### config.mk
export PLATFORM = asap7
export DESIGN_NAME = flow_dispatcher
export DESIGN_NICKNAME = d
export VERILOG_FILES = /design/src/rtl/flow_dispatcher_pkg.sv /design/src/rtl/flow_fifo.sv /design/src/rtl/flow_dispatcher.sv
export SDC_FILE = /design/constraint.sdc
export NUM_CORES = 1
export LEC_CHECK = 0
export BUFFER_PORTS_ARGS = -buffer_cell BUFx2_ASAP7_75t_R
export CAP_MARGIN = 10
export CORE_MARGIN = 2.5
export CORE_UTILIZATION = 40
export CORNER = TC
export CTS_BUF_LIST = BUFx8_ASAP7_75t_R BUFx16f_ASAP7_75t_R
export DETAILED_ROUTE_END_ITERATION = 8
export MAX_ROUTING_LAYER = M5
export PLACE_DENSITY_LB_ADDON = 0.08
export SLEW_MARGIN = 20
export SYNTH_ARGS = -nofsm -noshare
export SYNTH_HDL_FRONTEND = slang
export SYNTH_HIERARCHICAL = 1
export SYNTH_MINIMUM_KEEP_SIZE = 0
export SYNTH_SLANG_ARGS = --single-unit
export TNS_END_PERCENT = 1
### constraint.sdc
# times in ps, capacitances in fF
create_clock -name CLK -period 685 [get_ports CLK]
set_input_delay 34.25 -clock CLK [delete_from_list [all_inputs] [get_ports CLK]]
set_output_delay 34.25 -clock CLK [all_outputs]
set_load 2 [all_outputs]
### src/rtl/flow_dispatcher_pkg.sv
// Shared definitions for the flow dispatcher: segment widths, FSM state codes
// and a small index helper for the round-robin search.
package flow_dispatcher_pkg;

  localparam int LEN_SEGMENT = 8;
  localparam int FLOW_W      = 4 * LEN_SEGMENT;

  typedef enum logic [1:0] {
    FD_IDLE = 2'd0,
    FD_ARM  = 2'd1,
    FD_FIRE = 2'd2,
    FD_WAIT = 2'd3
  } fd_state_t;

  // (base + offset) mod n, valid while base < n and offset < n
  function automatic int wrap_idx(input int base, input int offset, input int n);
    int j;
    j = base + offset;
    if (j >= n) j = j - n;
    return j;
  endfunction

endpackage

### src/rtl/flow_fifo.sv
// Request queue holding packed {SA,SB,SC,IP} segment sets in arrival order.
// Depth must be a power of two so the pointers wrap on their own.
module flow_fifo
  import flow_dispatcher_pkg::*;
#(
  parameter int W     = FLOW_W,
  parameter int DEPTH = 4
) (
  input  logic         CLK,
  input  logic         RESET,
  input  logic         push,
  input  logic         pop,
  input  logic [W-1:0] din,
  output logic [W-1:0] head,
  output logic         full,
  output logic         empty
);

  localparam int AW = $clog2(DEPTH);
  localparam int CW = AW + 1;

  logic [W-1:0]  mem [DEPTH];
  logic [AW-1:0] wr_ptr;
  logic [AW-1:0] rd_ptr;
  logic [CW-1:0] count;
  logic          push_ok;
  logic          pop_ok;

  assign push_ok = push && !full;
  assign pop_ok  = pop && !empty;

  always_ff @(posedge CLK or negedge RESET) begin
    if (!RESET) begin
      wr_ptr <= '0;
      rd_ptr <= '0;
      count  <= '0;
    end else begin
      if (push_ok) wr_ptr <= wr_ptr + 1'b1;
      if (pop_ok)  rd_ptr <= rd_ptr + 1'b1;
      case ({push_ok, pop_ok})
        2'b10:   count <= count + 1'b1;
        2'b01:   count <= count - 1'b1;
        default: count <= count;
      endcase
    end
  end

  // Storage needs no reset; only entries below count are ever read out
  always_ff @(posedge CLK) begin
    if (push_ok) mem[wr_ptr] <= din;
  end

  assign head  = mem[rd_ptr];
  assign full  = (count == CW'(DEPTH));
  assign empty = (count == '0);

endmodule

### src/rtl/flow_dispatcher.sv
// Queues new-flow requests and hands each one to an idle slave core, chosen
// round-robin, with a registered clock enable and a one-cycle start strobe.
module flow_dispatcher
  import flow_dispatcher_pkg::*;
#(
  parameter int N_SLAVE = 4,
  parameter int SEG_W   = LEN_SEGMENT,
  parameter int Q_DEPTH = 4,
  parameter int ACK_TMO = 15
) (
  input  logic               CLK,
  input  logic               RESET,
  input  logic               REQ,
  input  logic [SEG_W-1:0]   SA_R,
  input  logic [SEG_W-1:0]   SB_R,
  input  logic [SEG_W-1:0]   SC_R,
  input  logic [SEG_W-1:0]   IP_R,
  output logic               Q_FULL,
  output logic               Q_EMPTY,
  output logic [SEG_W-1:0]   SA_M,
  output logic [SEG_W-1:0]   SB_M,
  output logic [SEG_W-1:0]   SC_M,
  output logic [SEG_W-1:0]   IP_M,
  output logic [N_SLAVE-1:0] START_NEW_FLOW,
  output logic [N_SLAVE-1:0] EN,
  input  logic [N_SLAVE-1:0] INT,
  output logic               DISP_ERR
);

  localparam int SEL_W = $clog2(N_SLAVE);
  localparam int FW    = 4 * SEG_W;
  localparam int TMR_W = $clog2(ACK_TMO + 1);
  localparam logic [N_SLAVE-1:0] ONE = 1;

  fd_state_t          state;
  fd_state_t          state_next;
  logic [SEL_W-1:0]   sel;
  logic [SEL_W-1:0]   rr_ptr;
  logic [SEL_W-1:0]   pick_idx;
  logic [SEL_W-1:0]   scan_idx;
  logic               pick_found;
  logic               do_pick;
  logic               do_fire;
  logic               pop;
  logic               timeout;
  logic [N_SLAVE-1:0] cand;
  logic [N_SLAVE-1:0] en_r;
  logic [N_SLAVE-1:0] en_next;
  logic [N_SLAVE-1:0] start_r;
  logic [TMR_W-1:0]   timer;
  logic [FW-1:0]      q_head;
  logic [FW-1:0]      seg_r;
  logic               q_full;
  logic               q_empty;
  logic               disp_err_r;

  flow_fifo #(
    .W     (FW),
    .DEPTH (Q_DEPTH)
  ) u_fifo (
    .CLK   (CLK),
    .RESET (RESET),
    .push  (REQ && !q_full),
    .pop   (pop),
    .din   ({SA_R, SB_R, SC_R, IP_R}),
    .head  (q_head),
    .full  (q_full),
    .empty (q_empty)
  );

  assign cand = INT & ~en_r;

  // Scan downward so the candidate closest to rr_ptr is the one left standing
  always_comb begin
    pick_found = 1'b0;
    pick_idx   = '0;
    scan_idx   = '0;
    for (int k = N_SLAVE - 1; k >= 0; k--) begin
      scan_idx = SEL_W'(wrap_idx(int'(rr_ptr), k, N_SLAVE));
      if (cand[scan_idx]) begin
        pick_found = 1'b1;
        pick_idx   = scan_idx;
      end
    end
  end

  always_ff @(posedge CLK or negedge RESET) begin
    if (!RESET) state <= FD_IDLE;
    else        state <= state_next;
  end

  always_comb begin
    state_next = state;
    do_pick    = 1'b0;
    do_fire    = 1'b0;
    pop        = 1'b0;
    timeout    = 1'b0;
    case (state)
      FD_IDLE: begin
        if (!q_empty && pick_found) begin
          do_pick    = 1'b1;
          state_next = FD_ARM;
        end
      end
      FD_ARM: begin
        do_fire    = 1'b1;
        state_next = FD_FIRE;
      end
      FD_FIRE: begin
        pop        = 1'b1;
        state_next = FD_WAIT;
      end
      FD_WAIT: begin
        if (!INT[sel]) begin
          state_next = FD_IDLE;
        end else if (timer == TMR_W'(ACK_TMO - 1)) begin
          timeout    = 1'b1;
          state_next = FD_IDLE;
        end
      end
      default: state_next = FD_IDLE;
    endcase

    // A slave that is enabled yet reports idle has finished its flow
    for (int i = 0; i < N_SLAVE; i++) begin
      en_next[i] = en_r[i];
      if (en_r[i] && INT[i] && (state == FD_IDLE || SEL_W'(i) != sel)) en_next[i] = 1'b0;
      if (timeout && SEL_W'(i) == sel) en_next[i] = 1'b0;
      if (do_pick && SEL_W'(i) == pick_idx) en_next[i] = 1'b1;
    end
  end

  // Strobe and segment bus load on the ARM->FIRE edge so both are valid in FIRE
  always_ff @(posedge CLK or negedge RESET) begin
    if (!RESET) begin
      sel        <= '0;
      rr_ptr     <= '0;
      en_r       <= '0;
      start_r    <= '0;
      seg_r      <= '0;
      timer      <= '0;
      disp_err_r <= 1'b0;
    end else begin
      en_r    <= en_next;
      start_r <= do_fire ? (ONE << sel) : '0;
      if (do_fire) seg_r <= q_head;
      if (do_pick) begin
        sel    <= pick_idx;
        rr_ptr <= (int'(pick_idx) == N_SLAVE - 1) ? '0 : pick_idx + 1'b1;
      end
      if (state == FD_FIRE)      timer <= '0;
      else if (state == FD_WAIT) timer <= timer + 1'b1;
      if (timeout) disp_err_r <= 1'b1;
    end
  end

  assign Q_FULL                   = q_full;
  assign Q_EMPTY                  = q_empty;
  assign {SA_M, SB_M, SC_M, IP_M} = seg_r;
  assign START_NEW_FLOW           = start_r;
  assign EN                       = en_r;
  assign DISP_ERR                 = disp_err_r;

endmodule

==> flow_metrics.env, run 1 <==
export IMPL_cts_root_buf="BUFx8"
export IMPL_post_route_min_period_ps=445.2
export IMPL_grt_first_pass_wirelength_mm=4.111
export IMPL_numPortBuffers=81
export IMPL_hold_class="input port to flop"
export IMPL_ys_types=39
export IMPL_critPathKind="flop to flop"
export IMPL_io_pins=82
export IMPL_synth_fa_ha_area_share_pct=0
export IMPL_clock_path_buffers=2
export IMPL_setup_tns_ps=0
export IMPL_finalSetupViolCount=0
export IMPL_ctsResizeCount=0
export IMPL_ir_worst_vdd_uv=4151
export IMPL_htree_num_levels=4
export IMPL_slew_headroom_pct=27.50
export IMPL_crit_fanout=48
export IMPL_drive_gt1_share_pct=28.13
export IMPL_die_h_um=22.94
export IMPL_synth_comb_area_leader="compound AO/OA/AOI/OAI gates"
export IMPL_die_w_um=22.94
export IMPL_worst_ep_required_time_ps=756
export IMPL_dr_pass1_iters=4
export IMPL_cp_start_kind="flop"
export IMPL_finalClockSkew_ps=7.534
export IMPL_numCtsBuffers=17
export IMPL_min_period_over_period_pct=64.99
export IMPL_gp_congestion=0.5415
export IMPL_final_antenna_net_count=0
export IMPL_max_cap_violations=0
export IMPL_ys_flop_type="DFFHQNx1"
export IMPL_start_util_pct=41.06
export IMPL_crit_end="u_fifo/mem[0][4]$_DFFE_PP_"
export IMPL_async_flop_share_pct=31.18
export IMPL_postCtsSetupRepairBufs=0
export IMPL_hold_violations=0
export IMPL_dpl_hpwl_mm=1.704
export IMPL_critPathLaunch="u_fifo/count[0]$_DFFE_PN0P_"
export IMPL_fin_nets=1178
export IMPL_synth_area_per_cell_um2=0.1321
export IMPL_rows=65
export IMPL_reg2reg_to="u_fifo/mem[0][4]$_DFFE_PP_"
export IMPL_status="complete, no violations"
export IMPL_clkSlewWorstSetupHoldPaths_ps=14
export IMPL_cts_sinks=186
export IMPL_power_density_nw_per_um2=12670
export IMPL_synth_compound_area_share_pct=22.63
export IMPL_totalWireLength_mm=2.648
export IMPL_cp_end_kind="flop"
export IMPL_synth_simple_area_share_pct=20.00
export IMPL_synth_commonest_cells="164 x AO21x1, 128 x DFFHQNx1, 127 x INVx1"
export IMPL_worstMarginPinSlew_ps=232.0
export IMPL_r2r_slack_ps=240
export IMPL_grt_start_max_net_pins=73
export IMPL_rsz0062_at_grt="false"
export IMPL_drtIter0Drc=222
export IMPL_ys_seq_area_share_pct=46.05
export IMPL_dp_cells=1182
export IMPL_wire_per_inst_um=2.066
export IMPL_grt_use_total_pct=7.882
export IMPL_r2r_start="u_fifo/count[0]$_DFFE_PN0P_"
export IMPL_drv_slew=0
export IMPL_ys_ff_latch=186
export IMPL_syn_inst=975
export IMPL_yosysTopAreaCell="DFFHQNx1"
export IMPL_crit_arrival_ps=516
export IMPL_design_core_area_um2=313.7
export IMPL_finalCoreUtilization_pct=46.46
export IMPL_synth_most_common_cell="AO21x1"
export IMPL_viasPerCell=6.501
export IMPL_netlist_area_um2=128.8
export IMPL_diodes=0
export IMPL_drc=0
export IMPL_area_growth_pct=13.15
export IMPL_grt_overflow=0
export IMPL_fin_hold_ws_ps=3.030
export IMPL_num_vias=8334
export IMPL_layout_cells_non_filler=1282
export IMPL_dieArea_um2=526.4
export IMPL_synth_area_top_cells="DFFHQNx1 29%, DFFASRHQNx1 17%, AO21x1 11%"
export IMPL_grt_pass1_vias=7560
export IMPL_cts_tree="done"
export IMPL_ys_warnings_count=33
export IMPL_insertion_delay_ps=80
export IMPL_synth_xor_area_share_pct=0.6226
export IMPL_yosysTopAreaCellShare_pct=28.98
export IMPL_max_clock_freq_mhz=2246
export IMPL_r2r_cells=9
export IMPL_p_leak_uw=0.1098
[logic make-up (layout without fill, tap and decap cells)]
logic type / after synthesis / in the layout
AOI/OAI and AO/OA: 295 / 295
other: 2 / 58
DFF: 186 / 186
xor gates and xnor gates: 5 / 5
buffers and inverters: 198 / 319
and+or+nand+nor: 289 / 289
[sequential cells by signal, summed over array words and instances (netlist names)]
name and cells:
u_fifo/rd_ptr 2, u_fifo/wr_ptr 2, sel 2, rr_ptr 2, EN 4, u_fifo/count 3, DISP_ERR 1, u_fifo/mem 128
timer 4, seg_r 32, START_NEW_FLOW 4, state 2
[area by class of cell]
| class | instances | area, µm² |
|---|---|---|
| fill | 1701 | 167.9 |
| clock inverter | 13 | 1.064 |
| timing repair buffer | 160 | 11.82 |
| multi-input combinational | 589 | 55.71 |
| inverter | 127 | 5.555 |
| tie | 58 | 2.537 |
| clock buffer | 19 | 5.949 |
| tap | 130 | 3.791 |
| sequential | 186 | 59.31 |
[worst min path at each step]
stage / start / to / slack (ps) / cells after the start
floorplan: RESET / DISP_ERR$_DFFE_PN0P_ / 13 / 0
global placement: DISP_ERR$_DFFE_PN0P_ / DISP_ERR$_DFFE_PN0P_ / 56 / 1
detailed placement: DISP_ERR$_DFFE_PN0P_ / DISP_ERR$_DFFE_PN0P_ / 57 / 1
CTS: SC_R[3] / u_fifo/mem[0][11]$_DFFE_PP_ / 0.2 / 3
global route: SC_R[5] / u_fifo/mem[2][13]$_DFFE_PP_ / 0.08 / 3
finish: IP_R[7] / u_fifo/mem[3][7]$_DFFE_PP_ / 3 / 3
[routing by layer]
metal	track usage (%)	routed length, µm	vias up
M1	-	-	3472
M2	14.44	1215	4553
M3	11.49	1218	246
M4	1.924	140	63
M5	1.652	74	0
M6	-	0	0
M7	-	0	-
[critical path: stages, from the launching register on]
cell         delay [ps]
DFFASRHQNx1          87
NAND2x2              34
NOR2x1               19
INVx1                13
AND2x2               27
AND2x2               24
OA211x2             112
BUFx3                66
NOR2x1               17
AO21x1               24
[repair_timing]
| item | CTS | global route |
|---|---|---|
| endpoints found under the setup margin | 0 | 0 |
| hold buffers | 66 | 2 |
| endpoints found under the hold margin | 141 | 2 |
[stage by stage]
stage	instance area, µm²	worst slack [ps]	power [µW]
detailed placement	133.8	246.3	1524
global placement	133.8	253.2	1521
global route	145.7	222.4	1924
floorplan	131.2	385.4	1457
CTS	145.6	236.6	1862
finish	145.7	239.8	1847
[layout by cell type, fill, tap and decap left out, types with 6 or more instances in the layout]
cell and count:
DFFHQNx1 128, BUFx16f 18, AND3x1 68, BUFx2 149
OR3x1 13, BUFx3 11, OA211x2 43, AO32x1 6
AO21x2 30, NAND2x1 76, INVx1 127, NOR2x1 105
DFFASRHQNx1 58, AND2x2 9, AO21x1 164, TIEHIx1 58
OA21x2 35
[power by group]
part / internal, µW / total, µW / switching [µW]
Combinational: 418 / 807 / 388
Sequential: 591 / 708 / 117
Clock: 193 / 332 / 139
Total: 1200 / 1850 / 644
Note: power is estimated with default switching activity, not from simulation.
==> run 2: changes to the inputs <==
- clock period: 685 -> 390 ps (I/O delays scaled with it)
==> run 2 against run 1 <==
Compared with the run above:
- highest routed layer unchanged
- register-to-register slack got worse by 190 ps
- count of clock-buffer cells in the layout increased by 1
- routed wire length rose by 4.0%
- first-iteration DRC count decreased by 31%
- final cell count up 6.4%
- global-route usage increased by 0.32 points
- sequential cell count is the same
- fmax grew 29%
- largest power group unchanged
- setup slack lost 190 ps
- clock skew rose by 1.6 ps
- clock power grew 79%
- largest cell class unchanged
- cell area grew 4.6%
==> flow_metrics.env, run 2 (same netlist as run 1, synthesis figures left out) <==
export IMPL_numCtsBuffers=17
export IMPL_cp_end_kind="flop"
export IMPL_largest_reg_flops=128
export IMPL_dieArea_um2=526.4
export IMPL_dr_wl_m4_um=165
export IMPL_start_util_pct=41.06
export IMPL_r2r_start="u_fifo/count[0]$_DFFE_PN0P_"
export IMPL_status="complete, no violations"
export IMPL_p_leak_uw=0.1177
export IMPL_io_pins=82
export IMPL_ir_worst_vdd_uv=7350
export IMPL_totalWireLength_mm=2.755
export IMPL_setup_tns_ps=0
export IMPL_viasPerCell=6.417
export IMPL_insertion_delay_ps=82
export IMPL_finalCoreUtilization_pct=48.61
export IMPL_gp_congestion=0.5457
export IMPL_min_period_over_period_pct=88.36
export IMPL_grt_first_pass_wirelength_mm=4.276
export IMPL_final_antenna_net_count=0
export IMPL_max_clock_freq_mhz=2902
export IMPL_slew_headroom_pct=55.55
export IMPL_wire_per_inst_um=2.020
export IMPL_top_regs="u_fifo/mem x128, seg_r x32"
export IMPL_most_common_layout_cells="217 x BUFx2, 164 x AO21x1, 128 x INVx1, 128 x DFFHQNx1, 105 x NOR2x1"
export IMPL_crit_arrival_ps=418
export IMPL_wl_m2_mm=1.212
export IMPL_cts_tree="done"
export IMPL_dr_max_layer_used="M5"
export IMPL_rows=65
export IMPL_drv_slew=0
export IMPL_grt_overflow=0
export IMPL_ctsResizeCount=0
export IMPL_m3_length_mm=1.302
export IMPL_hold_violations=0
export IMPL_cts_root_buf="BUFx8"
export IMPL_hold_class="input port to flop"
export IMPL_htree_num_levels=4
export IMPL_critPathMaxStageDelay_ps=69
export IMPL_die_h_um=22.94
export IMPL_cts_sinks=186
export IMPL_finalClockSkew_ps=9.107
export IMPL_numPortBuffers=81
export IMPL_dpl_hpwl_mm=1.781
export IMPL_die_w_um=22.94
export IMPL_grt_start_max_net_pins=67
export IMPL_grt_pass1_vias=8211
export IMPL_r2r_cells=10
export IMPL_drtIter0Drc=153
export IMPL_fin_nets=1260
export IMPL_design_core_area_um2=313.7
export IMPL_clkSlewWorstSetupHoldPaths_ps=14
export IMPL_post_route_min_period_ps=344.6
export IMPL_worst_ep_required_time_ps=463
export IMPL_grt_use_total_pct=8.202
export IMPL_critPathKind="flop to flop"
export IMPL_diodes=0
export IMPL_crit_fanout=19
export IMPL_min_from="IP_R[7]"
export IMPL_path_cells="NAND2x2, NOR2x1, INVx1, AND2x2, AND2x2, OA211x2, BUFx6f, NOR2x1, AO21x1, BUFx2"
export IMPL_finalSetupViolCount=0
export IMPL_cp_start_kind="flop"
export IMPL_rsz0062_at_grt="false"
export IMPL_crit_slowest_cell="DFFASRHQNx1"
export IMPL_critPathLaunch="u_fifo/count[0]$_DFFE_PN0P_"
export IMPL_num_vias=8753
export IMPL_hold_depth=4
export IMPL_dr_pass1_iters=4
export IMPL_drc=0
export IMPL_fillers=1742
export IMPL_worstMarginPinSlew_ps=142.3
export IMPL_clock_path_buffers=2
export IMPL_max_cap_violations=0
export IMPL_drive_gt1_share_pct=32.82
export IMPL_power_density_nw_per_um2=21950
export IMPL_final_common_cell="BUFx2"
export IMPL_area_growth_pct=18.38
export IMPL_top_register="u_fifo/mem"
## run 2: cell count changes in the layout (fill, tap and decap cells not counted), sizes merged
cell  previous run  this run
INV            140       139
BUF            179       262
## run 2: stage by stage
step	instances	instance area [µm²]	hold slack, ps	power [µW]	setup slack, ps
finish	1364	152.5	3.757	3347	45.41
global route	1364	152.5	0.9441	3480	37.55
CTS	1364	152.5	0.06542	3369	47.60
detailed placement	1196	135.4	50.30	2700	71.21
global placement	1196	135.4	50.19	2695	75.05
floorplan	1031	131.2	-1.663	2560	90.41
## run 2: what timing repair did
action                                 CTS  global route
hold buffers                           136             0
endpoints found under the hold margin  163             0
setup buffers                            0             0
## run 2: layout make-up
class                      instances  area, µm²  share of cell area [%]
timing repair buffer             242      18.41                   12.08
tap                              130      3.791                   2.486
clock buffer                      20      6.124                   4.016
multi-input combinational        589      55.71                   36.54
sequential                       186      59.31                   38.90
inverter                         127      5.555                   3.643
clock inverter                    12      1.035                  0.6789
tie                               58      2.537                   1.664
## run 2: report_power, final
part	internal [µW]	total (µW)	switching [µW]	leakage [µW]
Combinational	800	1530	730	0.0676
Sequential	1040	1220	184	0.0392
Clock	348	594	246	0.0109
## run 2: per-layer routing
layer	global-route usage (%)	vias to the layer above
M4	2.208	65
M5	1.531	0
M1	-	3636
M7	-	-
M2	14.48	4782
M3	12.41	270
M6	-	0
## run 2: final timing paths
path	end	slack, ps
hold / removal	u_fifo/mem[2][7]$_DFFE_PP_	4
hold reg to reg	DISP_ERR$_DFFE_PN0P_	56
max in group asynchronous	START_NEW_FLOW[2]$_DFF_PN0_	312
setup / recovery	u_fifo/mem[0][4]$_DFFE_PP_	45
min in group asynchronous	seg_r[22]$_DFFE_PN0P_	14
setup reg to reg	u_fifo/mem[0][4]$_DFFE_PP_	45
## run 2: critical path: cells and delay by family, from the launching register on
kind / cells / cell delay [ps]
simple gates: 5 / 110
compound gates: 2 / 81
flops: 1 / 69
buf+inv: 3 / 70
==> run 3: changes to the inputs <==
- BUFFER_PORTS_ARGS: -buffer_cell BUFx2_ASAP7_75t_R -> -buffer_cell BUFx3_ASAP7_75t_R
==> run 3 against run 2 <==
Compared with the run above:
- clock power increased by 3.9%
- count of clock-buffer cells in the layout grew 2
- combinational power about the same
- setup slack is essentially flat
- sequential power barely moved
- utilization rose by 0.35 points
- sequential share of layout area is 0.28 points lower
- register-to-register slack about the same
- clock skew fell by 0.91 ps
- critical path depth unchanged
- highest routed layer unchanged
- largest power group unchanged
==> flow_metrics.env, run 3 (same netlist as run 1, synthesis figures left out) <==
export IMPL_cts_tree="done"
export IMPL_hold_violations=0
export IMPL_numCtsBuffers=17
export IMPL_dpl_hpwl_mm=1.746
export IMPL_drc=0
export IMPL_finalCoreUtilization_pct=48.96
export IMPL_fillers=1721
export IMPL_dieArea_um2=526.4
export IMPL_grt_pass1_vias=7974
export IMPL_htree_num_levels=4
export IMPL_viasPerCell=6.526
export IMPL_insertion_delay_ps=82
export IMPL_top_register="u_fifo/mem"
export IMPL_power_density_nw_per_um2=22090
export IMPL_grt_first_pass_wirelength_mm=4.292
export IMPL_finalSetupViolCount=0
export IMPL_totalWireLength_mm=2.783
export IMPL_ctsHoldBuffers=128
export IMPL_area_growth_pct=19.24
export IMPL_die_w_um=22.94
export IMPL_cp_start_kind="flop"
export IMPL_worstMarginPinSlew_ps=235.8
export IMPL_clock_path_buffers=2
export IMPL_crit_fanout=32
export IMPL_status="complete, no violations"
export IMPL_fin_hold_ws_ps=2.549
export IMPL_drv_slew=0
export IMPL_slew_headroom_pct=26.31
export IMPL_crit_arrival_ps=416
export IMPL_grt_use_total_pct=8.232
export IMPL_diodes=0
export IMPL_max_cap_violations=0
export IMPL_p_leak_uw=0.1208
export IMPL_hold_class="input port to flop"
export IMPL_start_util_pct=41.06
export IMPL_max_clock_freq_mhz=2902
export IMPL_dp_cells=1195
export IMPL_rsz0062_at_grt="false"
export IMPL_largest_reg_flops=128
export IMPL_critPathKind="flop to flop"
export IMPL_num_vias=8843
export IMPL_min_period_over_period_pct=88.36
export IMPL_postCtsSetupRepairBufs=0
export IMPL_total_power_uw=3393
export IMPL_cts_sinks=186
export IMPL_drtIter0Drc=196
export IMPL_most_common_layout_cells="164 x AO21x1, 128 x DFFHQNx1, 127 x INVx1, 127 x BUFx2, 105 x NOR2x1"
export IMPL_top_regs="u_fifo/mem x128, seg_r x32"
export IMPL_die_h_um=22.94
export IMPL_cts_root_buf="BUFx8"
export IMPL_final_common_cell="AO21x1"
export IMPL_layout_cells_non_filler=1355
export IMPL_cp_end_kind="flop"
export IMPL_dr_pass1_iters=4
export IMPL_grt_overflow=0
export IMPL_grt_start_max_net_pins=99
export IMPL_finalClockSkew_ps=8.192
export IMPL_numPortBuffers=81
export IMPL_post_route_min_period_ps=344.6
export IMPL_clkSlewWorstSetupHoldPaths_ps=16
export IMPL_gp_congestion=0.5505
export IMPL_worst_ep_required_time_ps=462
export IMPL_fin_nets=1251
export IMPL_multi_input_area_um2=55.71
export IMPL_setup_tns_ps=0
export IMPL_design_core_area_um2=313.7
export IMPL_rows=65
export IMPL_drive_gt1_share_pct=32.41
export IMPL_final_antenna_net_count=0
export IMPL_wire_per_inst_um=2.054
export IMPL_ff_latch_area_um2=59.31
export IMPL_io_pins=82
export IMPL_ir_worst_vdd_uv=7331
-- run 3: power breakdown --
| part | switching, µW | internal, µW |
|---|---|---|
| clock | 246 | 371 |
| sequential | 181 | 1040 |
| combinational | 739 | 817 |
-- run 3: layout make-up --
cell class	count	area share (%)
multi-input combinational	589	36.27
tie	58	1.652
timing repair buffer	233	12.35
clock inverter	10	0.7120
sequential	186	38.62
clock buffer	22	4.310
tap	130	2.468
inverter	127	3.617
-- run 3: final timing paths --
kind,from,cells past startpoint,to,slack [ps]
setup / recovery,u_fifo/count[1]$_DFFE_PN0P_,10,u_fifo/mem[0][15]$_DFFE_PP_,45
hold / removal,IP_R[4],4,u_fifo/mem[3][4]$_DFFE_PP_,3
setup reg to reg,u_fifo/count[1]$_DFFE_PN0P_,10,u_fifo/mem[0][15]$_DFFE_PP_,45
hold reg to reg,DISP_ERR$_DFFE_PN0P_,1,DISP_ERR$_DFFE_PN0P_,56
max in group asynchronous,RESET,5,u_fifo/rd_ptr[0]$_DFFE_PN0P_,332
min in group asynchronous,RESET,5,seg_r[3]$_DFFE_PN0P_,3
-- run 3: layer usage --
layer  track usage [%]  routed length, µm  share of wire (%)
M2               14.96               1241                 45
M3               12.06               1288                 46
M4               2.128                179                6.4
M5               1.667                 74                2.7
M6                   -                  0                  0
M7                   -                  0                  0
-- run 3: critical path, cell delays in order, from the launching register on --
cell and delay, ps:
DFFASRHQNx1 71, NAND2x2 26, NOR2x1 17, INVx1 10, AND2x2 27, AND2x2 24
OA211x2 30, BUFx3 49, NOR2x1 23, AO21x1 25, BUFx2 19
-- run 3: metrics by stage --
step / instance area (µm²) / worst slack, ps
floorplan: 131.2 / 90.41
global placement: 136.4 / 73.09
detailed placement: 136.4 / 72.93
CTS: 153.6 / 49.48
global route: 153.6 / 37.27
finish: 153.6 / 45.39
